[config.mk]
export PLATFORM = ihp-sg13g2
export DESIGN_NAME = mul_seq
export DESIGN_NICKNAME = d
export VERILOG_FILES = /design/src/rtl/alu_pkg.sv /design/src/rtl/mul_seq.sv
export SDC_FILE = /design/constraint.sdc
export NUM_CORES = 1
export LEC_CHECK = 0
export BUFFER_PORTS_ARGS = -buffer_cell sg13g2_buf_4
export CAP_MARGIN = 20
export CORE_ASPECT_RATIO = 1.1
export CORE_MARGIN = 25
export CORE_UTILIZATION = 40
export CTS_BUF_LIST = sg13g2_buf_2 sg13g2_buf_4 sg13g2_buf_8
export DETAILED_ROUTE_END_ITERATION = 10
export GPL_TIMING_DRIVEN = 0
export HOLD_SLACK_MARGIN = 0.03
export PLACE_DENSITY = 0.65
export SYNTH_ARGS = -nofsm -noshare
export SYNTH_HDL_FRONTEND = slang
export SYNTH_SLANG_ARGS = --single-unit
[constraint.sdc]
create_clock -name clk -period 3.2 [get_ports clk]
set_clock_uncertainty 0.2 [all_clocks]
set_input_delay 0.32 -clock clk [delete_from_list [all_inputs] [get_ports clk]]
set_output_delay 0.32 -clock clk [all_outputs]
set_load 0.03 [all_outputs]
[src/rtl/alu_pkg.sv]
// Shared ALU encodings and the multiply sequencer state type.
// Every block that drives the shared ALU imports this package.
package alu_pkg;

  localparam logic [1:0] ALU_ADD   = 2'b00;
  localparam logic [1:0] ALU_ANDB  = 2'b01;
  localparam logic [1:0] ALU_XOR   = 2'b10;
  localparam logic [1:0] ALU_SHIFT = 2'b11;

  localparam logic [1:0] BR_ZERO  = 2'b00;
  localparam logic [1:0] BR_NEG   = 2'b01;
  localparam logic [1:0] BR_CARRY = 2'b10;
  localparam logic [1:0] BR_OVF   = 2'b11;

  typedef enum logic [1:0] {
    MS_IDLE = 2'd0,
    MS_PP   = 2'd1,
    MS_ACC  = 2'd2,
    MS_DONE = 2'd3
  } mul_state_e;

endpackage

[src/rtl/mul_seq.sv]
// 8x8 unsigned shift-and-add multiplier that borrows the core's shared ALU
// for the partial-product AND and the accumulate add, one bit per PP/ACC pair.
module mul_seq
  import alu_pkg::*;
(
  input  logic        clk,
  input  logic        rst_n,
  input  logic        req_valid,
  output logic        req_ready,
  input  logic [7:0]  op_a,
  input  logic [7:0]  op_b,
  output logic        rsp_valid,
  input  logic        rsp_ready,
  output logic [15:0] product,
  input  logic        flush,
  output logic        alu_own,
  output logic [7:0]  alu_in1,
  output logic [7:0]  alu_in2,
  output logic [1:0]  alu_op,
  output logic        alu_sub,
  output logic        alu_branch,
  output logic        alu_shift_left,
  output logic [1:0]  alu_branch_sel,
  input  logic [7:0]  alu_result
);

  mul_state_e state_reg, state_next;
  logic [2:0] cnt_reg, cnt_next;
  logic [7:0] mcand_reg, mcand_next;
  logic [7:0] mplier_reg, mplier_next;
  logic [7:0] hi_reg, hi_next;
  logic [7:0] pp_reg, pp_next;
  logic       carry;

  // The shared ALU has no carry-out port, so recover it from wraparound.
  assign carry = (alu_result < hi_reg);

  always_comb begin
    state_next  = state_reg;
    cnt_next    = cnt_reg;
    mcand_next  = mcand_reg;
    mplier_next = mplier_reg;
    hi_next     = hi_reg;
    pp_next     = pp_reg;
    if (flush) begin
      state_next = MS_IDLE;
    end else begin
      case (state_reg)
        MS_IDLE: begin
          if (req_valid) begin
            mcand_next  = op_a;
            mplier_next = op_b;
            hi_next     = 8'd0;
            cnt_next    = 3'd0;
            state_next  = MS_PP;
          end
        end
        MS_PP: begin
          pp_next    = alu_result;
          state_next = MS_ACC;
        end
        MS_ACC: begin
          // Low product bits shift into the vacated top of the multiplier.
          hi_next     = {carry, alu_result[7:1]};
          mplier_next = {alu_result[0], mplier_reg[7:1]};
          cnt_next    = cnt_reg + 3'd1;
          state_next  = (cnt_reg == 3'd7) ? MS_DONE : MS_PP;
        end
        MS_DONE: begin
          if (rsp_ready) state_next = MS_IDLE;
        end
        default: state_next = MS_IDLE;
      endcase
    end
  end

  always_ff @(posedge clk or negedge rst_n) begin
    if (!rst_n) begin
      state_reg  <= MS_IDLE;
      cnt_reg    <= 3'd0;
      mcand_reg  <= 8'd0;
      mplier_reg <= 8'd0;
      hi_reg     <= 8'd0;
      pp_reg     <= 8'd0;
    end else begin
      state_reg  <= state_next;
      cnt_reg    <= cnt_next;
      mcand_reg  <= mcand_next;
      mplier_reg <= mplier_next;
      hi_reg     <= hi_next;
      pp_reg     <= pp_next;
    end
  end

  assign req_ready = (state_reg == MS_IDLE);
  assign rsp_valid = (state_reg == MS_DONE);
  assign product   = (state_reg == MS_DONE) ? {hi_reg, mplier_reg} : 16'd0;

  assign alu_own = (state_reg == MS_PP) || (state_reg == MS_ACC);
  assign alu_op  = (state_reg == MS_PP) ? ALU_ANDB : ALU_ADD;

  always_comb begin
    alu_in1 = 8'd0;
    alu_in2 = 8'd0;
    case (state_reg)
      MS_PP: begin
        alu_in1 = mcand_reg;
        alu_in2 = {7'd0, mplier_reg[0]};
      end
      MS_ACC: begin
        alu_in1 = hi_reg;
        alu_in2 = pp_reg;
      end
      default: begin
        alu_in1 = 8'd0;
        alu_in2 = 8'd0;
      end
    endcase
  end

  // Subtract, branch-flag and shifter paths are never used by this sequencer.
  assign alu_sub        = 1'b0;
  assign alu_branch     = 1'b0;
  assign alu_shift_left = 1'b0;
  assign alu_branch_sel = BR_ZERO;

endmodule

==> flow_metrics.env, run 1 <==
export IMPL_setup_viol=0
export IMPL_fmax_mhz=428
export IMPL_antennaDiodeCount=0
export IMPL_dpl_hpwl_um=7310
export IMPL_cp_start_kind="flop"
export IMPL_die_area_um2=21000
export IMPL_start_util=0.426
export IMPL_cp_max_fo=8
export IMPL_r2r_slack_ps=1360
export IMPL_grt_overflow_total=0
export IMPL_outcome="complete, no violations"
export IMPL_root_buffer="buf_4"
export IMPL_clk_path_buf_depth=2
export IMPL_ys_ff_latch=37
export IMPL_port_buffers=64
export IMPL_synthCells=222
export IMPL_cts_sinks=37
export IMPL_syn_to_final_growth_pct=34.9
export IMPL_ant_nets=0
export IMPL_worstSkewPairLatency_ps=230
export IMPL_wl_per_cell_um=27.8
export IMPL_comb_power_share=0.153
export IMPL_cts_tree="done"
export IMPL_io_pins=71
export IMPL_critPathSlowestCell="nor2b_2"
export IMPL_dpl_cell_count=309
export IMPL_coreArea_um2=8480
export IMPL_cts_max_level=3
export IMPL_endpoint_kind="output port"
export IMPL_reg2reg_to="hi_reg[3]$_DFFE_PN0P_"
export IMPL_crit_start="state_reg[1]$_DFFE_PN0P_"
export IMPL_switchingPower_w=0.000222
export IMPL_path_cells="buf_8, buf_1, nor2b_2, buf_4, buf_1, buf_8, buf_1, a22oi_1, inv_1, buf_4"
export IMPL_final_hold_violation_count=0
export IMPL_rsz0062_at_grt="no"
export IMPL_firstDrtPassIters=4
export IMPL_fin_nets=350
export IMPL_hold_class="in -> reg"
export IMPL_synth_most_common_cell="dfrbpq_1"
export IMPL_maxCapViolCount=0
export IMPL_yosys_most_used_dff="dfrbpq_1"
export IMPL_clock_power_share=0.191
export IMPL_drv_fanout=0
export IMPL_r2r_start="state_reg[1]$_DFFE_PN0P_"
export IMPL_grt_pass1_vias=1876
export IMPL_critPathMaxStageDelay_ps=230
export IMPL_fp_dieH_um=150
export IMPL_finalCritPeriodShare=0.731
export IMPL_die_w_um=141
export IMPL_worstMarginPinSlew_ps=246
export IMPL_critPathArrivalTime_ps=1820
export IMPL_r2r_cells=9
export IMPL_vias_per_cell=5.47
export IMPL_path_depth=10
export IMPL_ir_drop_mv=2.25
export IMPL_final_cells=322
export IMPL_synth_distinct_cells=25
export IMPL_clk_pin_slew_worst_paths_ps=40
export IMPL_yosysSeqAreaShare=0.502
export IMPL_synth_top_cell_by_area="dfrbpq_1"
export IMPL_p_leak_nw=260
export IMPL_synth_avg_cell_area_um2=16.3
export IMPL_endpoint="alu_in1[7]"
export IMPL_path_delay_family="buffers and inverters"
export IMPL_drive_above_1_share=0.276
export IMPL_gp_congestion=0.509
export IMPL_p_sw_frac=0.196
export IMPL_grt_max_degree=9
export IMPL_syn_cell_area_um2=3610
export IMPL_pwr_share_seq=0.657
export IMPL_drv_slew=0
export IMPL_nWellTaps=0
export IMPL_crit_type="reg -> out"
export IMPL_critPathBufInv=8
export IMPL_required_ps=2680
export IMPL_final_min_clock_period_ps=2340
export IMPL_fin_tns_setup_ps=0
export IMPL_grt_pass1_wl_um=13400
export IMPL_slew_limit_headroom=0.902
export IMPL_routed_wl_um=8940
export IMPL_final_util=0.574
export IMPL_numCtsBuffers=9
export IMPL_rows=25
export IMPL_synth_top_cell_area_share=0.502
export IMPL_postCtsResizedCells=0
export IMPL_pwr_density_cell_nw_per_um2=232
export IMPL_yosys_warnings=1
export IMPL_via_count=1762
export IMPL_power_internal_w=0.000907
export IMPL_cpMostUsedCell="buf_1"
export IMPL_grt_antenna_before_repair=0
export IMPL_dr_first_iter_drc_count=104
export IMPL_grt_use_total=0.0609
export IMPL_synth_common_cells="37 x dfrbpq_1, 32 x and2_1, 20 x a21oi_1"
export IMPL_ys_top_cells_by_area="dfrbpq_1 50%, and2_1 8.0%, mux2_1 8.0%"
export IMPL_drc_errors=0
power groups by stage:
stage	registers (W)	logic, W	clock network [W]
floorplan	0.000740	0.000101	0
global placement	0.000748	0.000164	0
detailed placement	0.000750	0.000173	0
CTS	0.000743	0.000173	0.000219
global route	0.000749	0.000189	0.000238
finish	0.000742	0.000172	0.000215
per-stage QoR:
stage               worst slack [ps]  hold WS, ps  power (W)  area (µm²)
floorplan                       1820         61.6   0.000841        3650
global placement                1700         79.8   0.000912        4580
detailed placement              1110         81.3   0.000923        4710
CTS                              849         35.0    0.00114        4850
global route                     671         53.7    0.00118        4870
finish                           862         66.8    0.00113        4870
worst reg2reg max path, stage by stage (launching register included):
cell and delay [ps]:
dfrbpq_1 190, buf_8 70, buf_1 150, nor2b_2 230, buf_4 150, buf_1 210, buf_8 140, buf_1 180
nand3_1 120, o21ai_1 60
worst min path at each step:
stage	startpoint	endpoint	slack (ps)	cells after the start
2_1_floorplan	pp_reg[4]$_DFFE_PN0P_	pp_reg[4]$_DFFE_PN0P_	60	2
3_3_place_gp	pp_reg[4]$_DFFE_PN0P_	pp_reg[4]$_DFFE_PN0P_	80	2
3_5_place_dp	pp_reg[4]$_DFFE_PN0P_	pp_reg[4]$_DFFE_PN0P_	80	2
4_1_cts	flush	state_reg[1]$_DFFE_PN0P_	40	2
5_1_grt	alu_result[1]	hi_reg[0]$_DFFE_PN0P_	50	3
6_report	alu_result[6]	hi_reg[5]$_DFFE_PN0P_	70	3
cells by family after synthesis:
group / synth area share
mux: 0.0804
other cells: 0.00201
compound gates: 0.136
buf+inv: 0.0824
simple gates: 0.197
flops: 0.502
cell usage in the layout (no fill, tap or decap):
cell type,count
a21o_1,1
a21oi_1,20
a221oi_1,1
a22oi_1,11
and2_1,32
buf_1,26
buf_2,5
buf_4,76
buf_8,2
dfrbpq_1,37
dlygate4sd3_1,1
inv_1,22
mux2_1,16
nand2_1,8
nand2_2,2
nand2b_1,5
nand3_1,8
nand3b_1,1
nand4_1,2
nor2_1,14
nor2_2,2
nor2b_1,4
nor2b_2,1
nor3_2,1
o21ai_1,18
tielo,6
repair_timing:
action,in CTS,in global routing
setup buffers,0,0
hold endpoints to repair,0,2
hold buffers,0,1
per-layer routing:
metal	share of wire	up-vias	global-route usage	routed length, µm
Metal1	-	960	-	-
Metal2	0.58	783	0.170	5220
Metal3	0.41	19	0.0844	3640
Metal4	0.0091	0	0	81
Metal5	0	-	0	0
layout make-up:
class	instances	area, µm²
inverter	19	103
clock buffer	9	131
timing repair buffer	83	1080
clock inverter	3	16.3
sequential	37	1810
buffer	18	194
fill	472	3610
multi-input combinational	147	1490
tie	6	43.5
(Power assumes the default switching activity.)
==> run 2: changes to the inputs <==
--- a/config.mk
+++ b/config.mk
@@ -5,6 +5,7 @@
 export SDC_FILE = /design/constraint.sdc
 export NUM_CORES = 1
 export LEC_CHECK = 0
+export ABC_AREA = 1
 export BUFFER_PORTS_ARGS = -buffer_cell sg13g2_buf_4
 export CAP_MARGIN = 20
 export CORE_ASPECT_RATIO = 1.1
@@ -14,7 +15,7 @@
 export DETAILED_ROUTE_END_ITERATION = 10
 export GPL_TIMING_DRIVEN = 0
 export HOLD_SLACK_MARGIN = 0.03
-export PLACE_DENSITY = 0.65
+export PLACE_DENSITY = 0.68
 export SYNTH_ARGS = -nofsm -noshare
 export SYNTH_HDL_FRONTEND = slang
 export SYNTH_SLANG_ARGS = --single-unit
==> constraint.sdc (replaced) <==
create_clock -name clk -period 2 [get_ports clk]
set_clock_uncertainty 0.2 [all_clocks]
set_input_delay 0.2 -clock clk [delete_from_list [all_inputs] [get_ports clk]]
set_output_delay 0.2 -clock clk [all_outputs]
set_load 0.03 [all_outputs]
==> run 2 against run 1 <==
Compared with the run above: worst setup slack lost 710 ps; worst hold slack gained 19 ps; die area is essentially flat; core utilization grew 4.5 points; critical endpoint is now alu_in1[6]; count of clock-buffer cells in the layout is the same; sequential share of layout area shrank 2.7 points; sequential power grew 70%; synthesized cell count grew 9.5%; flip-flop and latch count is the same; final area grew 7.8%.
==> flow_metrics.env, run 2 <==
export IMPL_outcome="complete, no violations"
export IMPL_cts_max_level=3
export IMPL_grt_antenna_before_repair=0
export IMPL_path_cells="inv_1, nor2_1, buf_8, buf_2, inv_4, buf_4, buf_1, o21ai_1, buf_4"
export IMPL_ant_nets=0
export IMPL_syn_to_final_growth_pct=45.4
export IMPL_critPathMaxStageDelay_ps=230
export IMPL_crit_start="state_reg[1]$_DFFE_PN0P_"
export IMPL_final_cell_mix="77 x buf_4, 49 x nand2_1, 41 x o21ai_1, 37 x dfrbpq_1, 34 x inv_1"
export IMPL_grtUsagemetal4=0
export IMPL_required_ps=1600
export IMPL_switchingPower_w=0.000433
export IMPL_drv_fanout=0
export IMPL_route_metal4_wl_um=67
export IMPL_drc_errors=0
export IMPL_worstSkewPairLatency_ps=230
export IMPL_nFillCells=461
export IMPL_antennaDiodeCount=0
export IMPL_via_count=1900
export IMPL_finalCritPeriodShare=0.921
export IMPL_die_w_um=141
export IMPL_p_leak_nw=243
export IMPL_synth_common_cells="49 x nand2_1, 41 x o21ai_1, 37 x dfrbpq_1"
export IMPL_syn_cell_area_um2=3610
export IMPL_critPathBufInv=7
export IMPL_gp_congestion=0.547
export IMPL_grt_pass1_vias=2072
export IMPL_comb_power_share=0.210
export IMPL_synth_top_cell_area_share=0.502
export IMPL_r2r_start="state_reg[1]$_DFFE_PN0P_"
export IMPL_drt_metal2_wl_um=5020
export IMPL_pwr_share_seq=0.623
export IMPL_nWellTaps=0
export IMPL_root_buffer="buf_4"
export IMPL_cp_max_fo=8
export IMPL_yosys_warnings=1
export IMPL_numCtsBuffers=9
export IMPL_power_internal_w=0.00159
export IMPL_yosysSeqAreaShare=0.502
export IMPL_reg2reg_to="cnt_reg[2]$_DFFE_PN0P_"
export IMPL_whs_ps=85.7
export IMPL_path_delay_family="buffers and inverters"
export IMPL_coreArea_um2=8480
export IMPL_worstMarginPinSlew_ps=238
export IMPL_vias_per_cell=5.21
export IMPL_clk_path_buf_depth=2
export IMPL_p_sw_frac=0.214
export IMPL_port_buffers=64
export IMPL_dr_first_iter_drc_count=113
export IMPL_final_util=0.619
export IMPL_grt_use_total=0.0629
export IMPL_layout_area_seq_um2=1810
export IMPL_multiInputGateArea_um2=1380
export IMPL_synth_avg_cell_area_um2=14.9
export IMPL_yosys_most_used_dff="dfrbpq_1"
export IMPL_grt_pass1_wl_um=14200
export IMPL_cpMostUsedCell="buf_4"
export IMPL_synth_top_cell_by_area="dfrbpq_1"
export IMPL_fin_tns_setup_ps=0
export IMPL_synth_distinct_cells=22
export IMPL_grt_most_used_layer="Metal2"
export IMPL_endpoint_kind="output port"
export IMPL_cts_tree="done"
export IMPL_final_hold_violation_count=0
export IMPL_rows=25
export IMPL_hold_class="in -> reg"
export IMPL_critPathArrivalTime_ps=1440
export IMPL_dpl_hpwl_um=7250
export IMPL_grt_overflow_total=0
export IMPL_r2r_cells=8
export IMPL_clk_pin_slew_worst_paths_ps=40
export IMPL_ys_top_cells_by_area="dfrbpq_1 50%, o21ai_1 10%, nand2_1 9.8%"
export IMPL_dr_wl_metal3_um=4170
export IMPL_drv_slew=0
export IMPL_ys_ff_latch=37
export IMPL_grtUsagemetal3=0.0990
export IMPL_io_pins=71
export IMPL_crit_type="reg -> out"
export IMPL_grt_max_degree=9
export IMPL_fp_dieH_um=150
export IMPL_fmax_mhz=543
export IMPL_layout_commonest_cell="buf_4"
export IMPL_routed_wl_um=9260
export IMPL_setup_viol=0
export IMPL_ir_drop_mv=4.27
export IMPL_synthCells=243
export IMPL_wl_per_cell_um=25.4
export IMPL_start_util=0.426
export IMPL_critPathSlowestCell="dfrbpq_1"
export IMPL_firstDrtPassIters=4
export IMPL_clock_power_share=0.167
export IMPL_maxCapViolCount=0
export IMPL_cts_sinks=37
export IMPL_rsz0062_at_grt="no"
export IMPL_r2r_slack_ps=510
export IMPL_fin_nets=393
export IMPL_synth_most_common_cell="nand2_1"
export IMPL_cp_start_kind="flop"
export IMPL_slew_limit_headroom=0.905
export IMPL_final_min_clock_period_ps=1840
export IMPL_drive_above_1_share=0.252
export IMPL_use_metal2=0.160
export IMPL_die_area_um2=21000
export IMPL_path_depth=9
export IMPL_pwr_density_cell_nw_per_um2=385
export IMPL_endpoint="alu_in1[6]"
## run 2: changes by cell type in the layout (fill, tap and decap cells not counted), moves of 8 or more
cell	previous run	this run
inv_1	22	34
dlygate4sd3_1	1	25
and2_1	32	0
nor2_1	14	22
nand2_1	8	49
mux2_1	16	8
a21oi_1	20	2
o21ai_1	18	41
## run 2: stage by stage
stage / setup slack [ps] / cell area, µm² / cells / total power [W]
5_1_grt: 32.0 / 5250 / 365 / 0.00212
6_report: 157 / 5250 / 365 / 0.00202
2_1_floorplan: 759 / 3650 / 248 / 0.00150
3_5_place_dp: 297 / 4690 / 328 / 0.00166
3_3_place_gp: 662 / 4580 / 312 / 0.00164
4_1_cts: 32.5 / 5250 / 365 / 0.00203
## run 2: metal layers
layer / vias to the layer above / part of all wire
Metal5: - / 0
Metal1: 1038 / -
Metal4: 0 / 0.0072
Metal3: 20 / 0.45
Metal2: 842 / 0.54
## run 2: power groups by stage
stage | Clock (W) | Combinational (W) | Sequential [W]
2_1_floorplan | 0 | 0.000248 | 0.00125
3_3_place_gp | 0 | 0.000374 | 0.00127
3_5_place_dp | 0 | 0.000393 | 0.00127
4_1_cts | 0.000344 | 0.000427 | 0.00126
5_1_grt | 0.000376 | 0.000468 | 0.00127
6_report | 0.000337 | 0.000425 | 0.00126
## run 2: cell type report
cell class | instances | area share
multi-input cells | 155 | 0.263
inverters | 33 | 0.0363
tie cells | 6 | 0.00829
flip-flops and latches | 37 | 0.345
clock inverters | 3 | 0.00311
plain buffers | 17 | 0.0422
clock buffers | 9 | 0.0249
repair buffers | 105 | 0.277
## run 2: how the worst min path moves through the flow
stage / from / end / slack, ps / cells past startpoint
3_3_place_gp: pp_reg[7]$_DFFE_PN0P_ / pp_reg[7]$_DFFE_PN0P_ / 80 / 2
5_1_grt: flush / state_reg[1]$_DFFE_PN0P_ / 90 / 4
4_1_cts: flush / state_reg[0]$_DFFE_PN0P_ / 80 / 4
6_report: flush / cnt_reg[2]$_DFFE_PN0P_ / 90 / 4
3_5_place_dp: pp_reg[1]$_DFFE_PN0P_ / pp_reg[1]$_DFFE_PN0P_ / 80 / 2
2_1_floorplan: pp_reg[7]$_DFFE_PN0P_ / pp_reg[7]$_DFFE_PN0P_ / 70 / 2
## run 2: worst min-delay path, stage by stage
cell and delay, ps:
buf_4 70, inv_1 80, nand4_1 80, o21ai_1 50
## run 2: repair_timing
action | in CTS | in global routing
hold buffers | 25 | 0
hold endpoints to repair | 33 | 0
setup buffers | 0 | 0
setup endpoints to repair | 0 | 8
gates resized for setup | 0 | 1
## run 2: kinds of logic (layout without fill, tap and decap cells)
kind of cell,Yosys count,after routing,synth area share
flops,37,37,0.502
compound gates,49,49,0.127
mux,8,8,0.0402
simple gates,98,98,0.215
other cells,1,6,0.00201
buf+inv,50,167,0.114
==> run 3: changes to the inputs <==
--- a/config.mk
+++ b/config.mk
@@ -10,12 +10,12 @@
 export CAP_MARGIN = 20
 export CORE_ASPECT_RATIO = 1.1
 export CORE_MARGIN = 25
-export CORE_UTILIZATION = 40
+export CORE_UTILIZATION = 48
 export CTS_BUF_LIST = sg13g2_buf_2 sg13g2_buf_4 sg13g2_buf_8
 export DETAILED_ROUTE_END_ITERATION = 10
 export GPL_TIMING_DRIVEN = 0
 export HOLD_SLACK_MARGIN = 0.03
-export PLACE_DENSITY = 0.68
+export PLACE_DENSITY = 0.79
 export SYNTH_ARGS = -nofsm -noshare
 export SYNTH_HDL_FRONTEND = slang
 export SYNTH_SLANG_ARGS = --single-unit
==> run 3 against run 2 <==
Compared with the run above: first-iteration DRC count rose by 29%; worst setup slack worse by 2.1 ps; routed wire length grew 0.90%; final cell count down 0.27%; total power grew 0.34%; critical path type unchanged; maximum frequency decreased by 0.11%; combinational power hardly changed; critical path depth unchanged; count of clock-buffer cells in the layout unchanged; critical endpoint unchanged.
==> flow_metrics.env, run 3 (same netlist as run 2, synthesis figures left out) <==
export IMPL_finalCritPeriodShare=0.922
export IMPL_final_cell_mix="77 x buf_4, 49 x nand2_1, 41 x o21ai_1, 37 x dfrbpq_1, 34 x inv_1"
export IMPL_via_count=1899
export IMPL_cts_tree="done"
export IMPL_endpoint_kind="output port"
export IMPL_clk_pin_slew_worst_paths_ps=40
export IMPL_final_area_um2=5230
export IMPL_cp_start_kind="flop"
export IMPL_grt_use_total=0.0688
export IMPL_grt_pass1_wl_um=13900
export IMPL_cp_max_fo=8
export IMPL_dr_first_iter_drc_count=146
export IMPL_layout_commonest_cell="buf_4"
export IMPL_grt_overflow_total=0
export IMPL_dr_max_layer_used="Metal4"
export IMPL_grt_max_degree=9
export IMPL_p_leak_nw=165
export IMPL_power_internal_w=0.00159
export IMPL_cts_max_level=3
export IMPL_post_dp_cell_area_um2=4690
export IMPL_fin_nets=392
export IMPL_fp_dieH_um=141
export IMPL_required_ps=1600
export IMPL_slew_limit_headroom=0.890
export IMPL_hold_class="in -> reg"
export IMPL_start_util=0.506
export IMPL_drv_slew=0
export IMPL_cts_sinks=37
export IMPL_gp_congestion=0.524
export IMPL_p_sw_frac=0.218
export IMPL_crit_type="reg -> out"
export IMPL_drive_above_1_share=0.253
export IMPL_totalPowerFinal_w=0.00203
export IMPL_numCtsBuffers=9
export IMPL_drc_errors=0
export IMPL_fin_tns_setup_ps=0
export IMPL_drv_fanout=0
export IMPL_firstDrtPassIters=4
export IMPL_die_w_um=133
export IMPL_grt_pass1_vias=1965
export IMPL_maxCapViolCount=0
export IMPL_rows=23
export IMPL_comb_power_share=0.209
export IMPL_nWellTaps=0
export IMPL_final_util=0.734
export IMPL_fmax_mhz=542
export IMPL_die_area_um2=18700
export IMPL_rsz0062_at_grt="no"
export IMPL_critPathArrivalTime_ps=1440
export IMPL_nFillCells=334
export IMPL_switchingPower_w=0.000441
export IMPL_antennaDiodeCount=0
export IMPL_clock_power_share=0.169
export IMPL_whs_ps=62.8
export IMPL_routed_wl_um=9340
export IMPL_dr_wl_metal3_um=4100
export IMPL_route_metal4_wl_um=154
export IMPL_final_min_clock_period_ps=1840
export IMPL_pwr_share_seq=0.622
export IMPL_ir_drop_mv=4.86
export IMPL_root_buffer="buf_4"
export IMPL_r2r_slack_ps=500
export IMPL_syn_to_final_growth_pct=44.9
export IMPL_setup_viol=0
export IMPL_io_pins=71
export IMPL_outcome="complete, no violations"
export IMPL_worstSkewPairLatency_ps=230
export IMPL_wl_per_cell_um=25.7
export IMPL_dpl_hpwl_um=7240
export IMPL_clk_path_buf_depth=2
export IMPL_vias_per_cell=5.22
export IMPL_final_hold_violation_count=0
export IMPL_grt_antenna_before_repair=0
export IMPL_ant_nets=0
export IMPL_port_buffers=64
export IMPL_pwr_density_cell_nw_per_um2=387
export IMPL_drt_metal2_wl_um=5090
export IMPL_coreArea_um2=7140
export IMPL_worstMarginPinSlew_ps=276
-- run 3: per-stage QoR --
step / std cells / setup WS [ps]
after floorplan: 248 / 759
after global placement: 312 / 664
after detailed placement: 328 / 291
after CTS: 363 / 25.1
after global routing: 364 / 12.6
final: 364 / 155
-- run 3: worst paths after layout --
path	startpoint	endpoint	cells past startpoint
min in group asynchronous	rst_n	pp_reg[1]$_DFFE_PN0P_	2
max in group asynchronous	rst_n	mplier_reg[0]$_DFFE_PN0P_	4
worst min register to register	pp_reg[6]$_DFFE_PN0P_	pp_reg[6]$_DFFE_PN0P_	2
worst max register to register	state_reg[1]$_DFFE_PN0P_	mplier_reg[6]$_DFFE_PN0P_	9
worst min-delay path	alu_result[0]	pp_reg[0]$_DFFE_PN0P_	3
worst max-delay path	state_reg[1]$_DFFE_PN0P_	alu_in1[6]	9
-- run 3: power by group through the flow --
stage | logic (W) | clock network, W | registers [W]
floorplan | 0.000248 | 0 | 0.00125
global placement | 0.000370 | 0 | 0.00127
detailed placement | 0.000393 | 0 | 0.00127
CTS | 0.000422 | 0.000350 | 0.00126
global route | 0.000460 | 0.000382 | 0.00128
finish | 0.000425 | 0.000342 | 0.00126
-- run 3: cell type report --
class / count / area [µm²] / area share
Timing Repair Buffer: 104 / 1440 / 0.275
Sequential cell: 37 / 1810 / 0.346
Multi-Input combinational cell: 155 / 1380 / 0.264
Inverter: 33 / 191 / 0.0364
Buffer: 17 / 221 / 0.0423
Tie cell: 6 / 43.5 / 0.00832
Clock buffer: 9 / 131 / 0.0250
Clock inverter: 3 / 16.3 / 0.00312
-- run 3: per-layer routing --
metal,track usage,vias up
Metal5,0,-
Metal4,0,0
Metal3,0.107,30
Metal2,0.177,832
Metal1,-,1037
-- run 3: timing repair --
action	in CTS	in global routing
endpoints found under the setup margin	0	8
hold buffers	23	1
gates resized for setup	0	1
endpoints found under the hold margin	32	1
setup buffers	0	0
-- run 3: worst max-delay path, cell delays in order (launching register included) --
cell and delay, ps:
dfrbpq_1 250, inv_1 70, nor2_1 90, buf_8 100, buf_2 150, inv_4 80, buf_4 90, buf_1 130
o21ai_1 110, buf_4 140
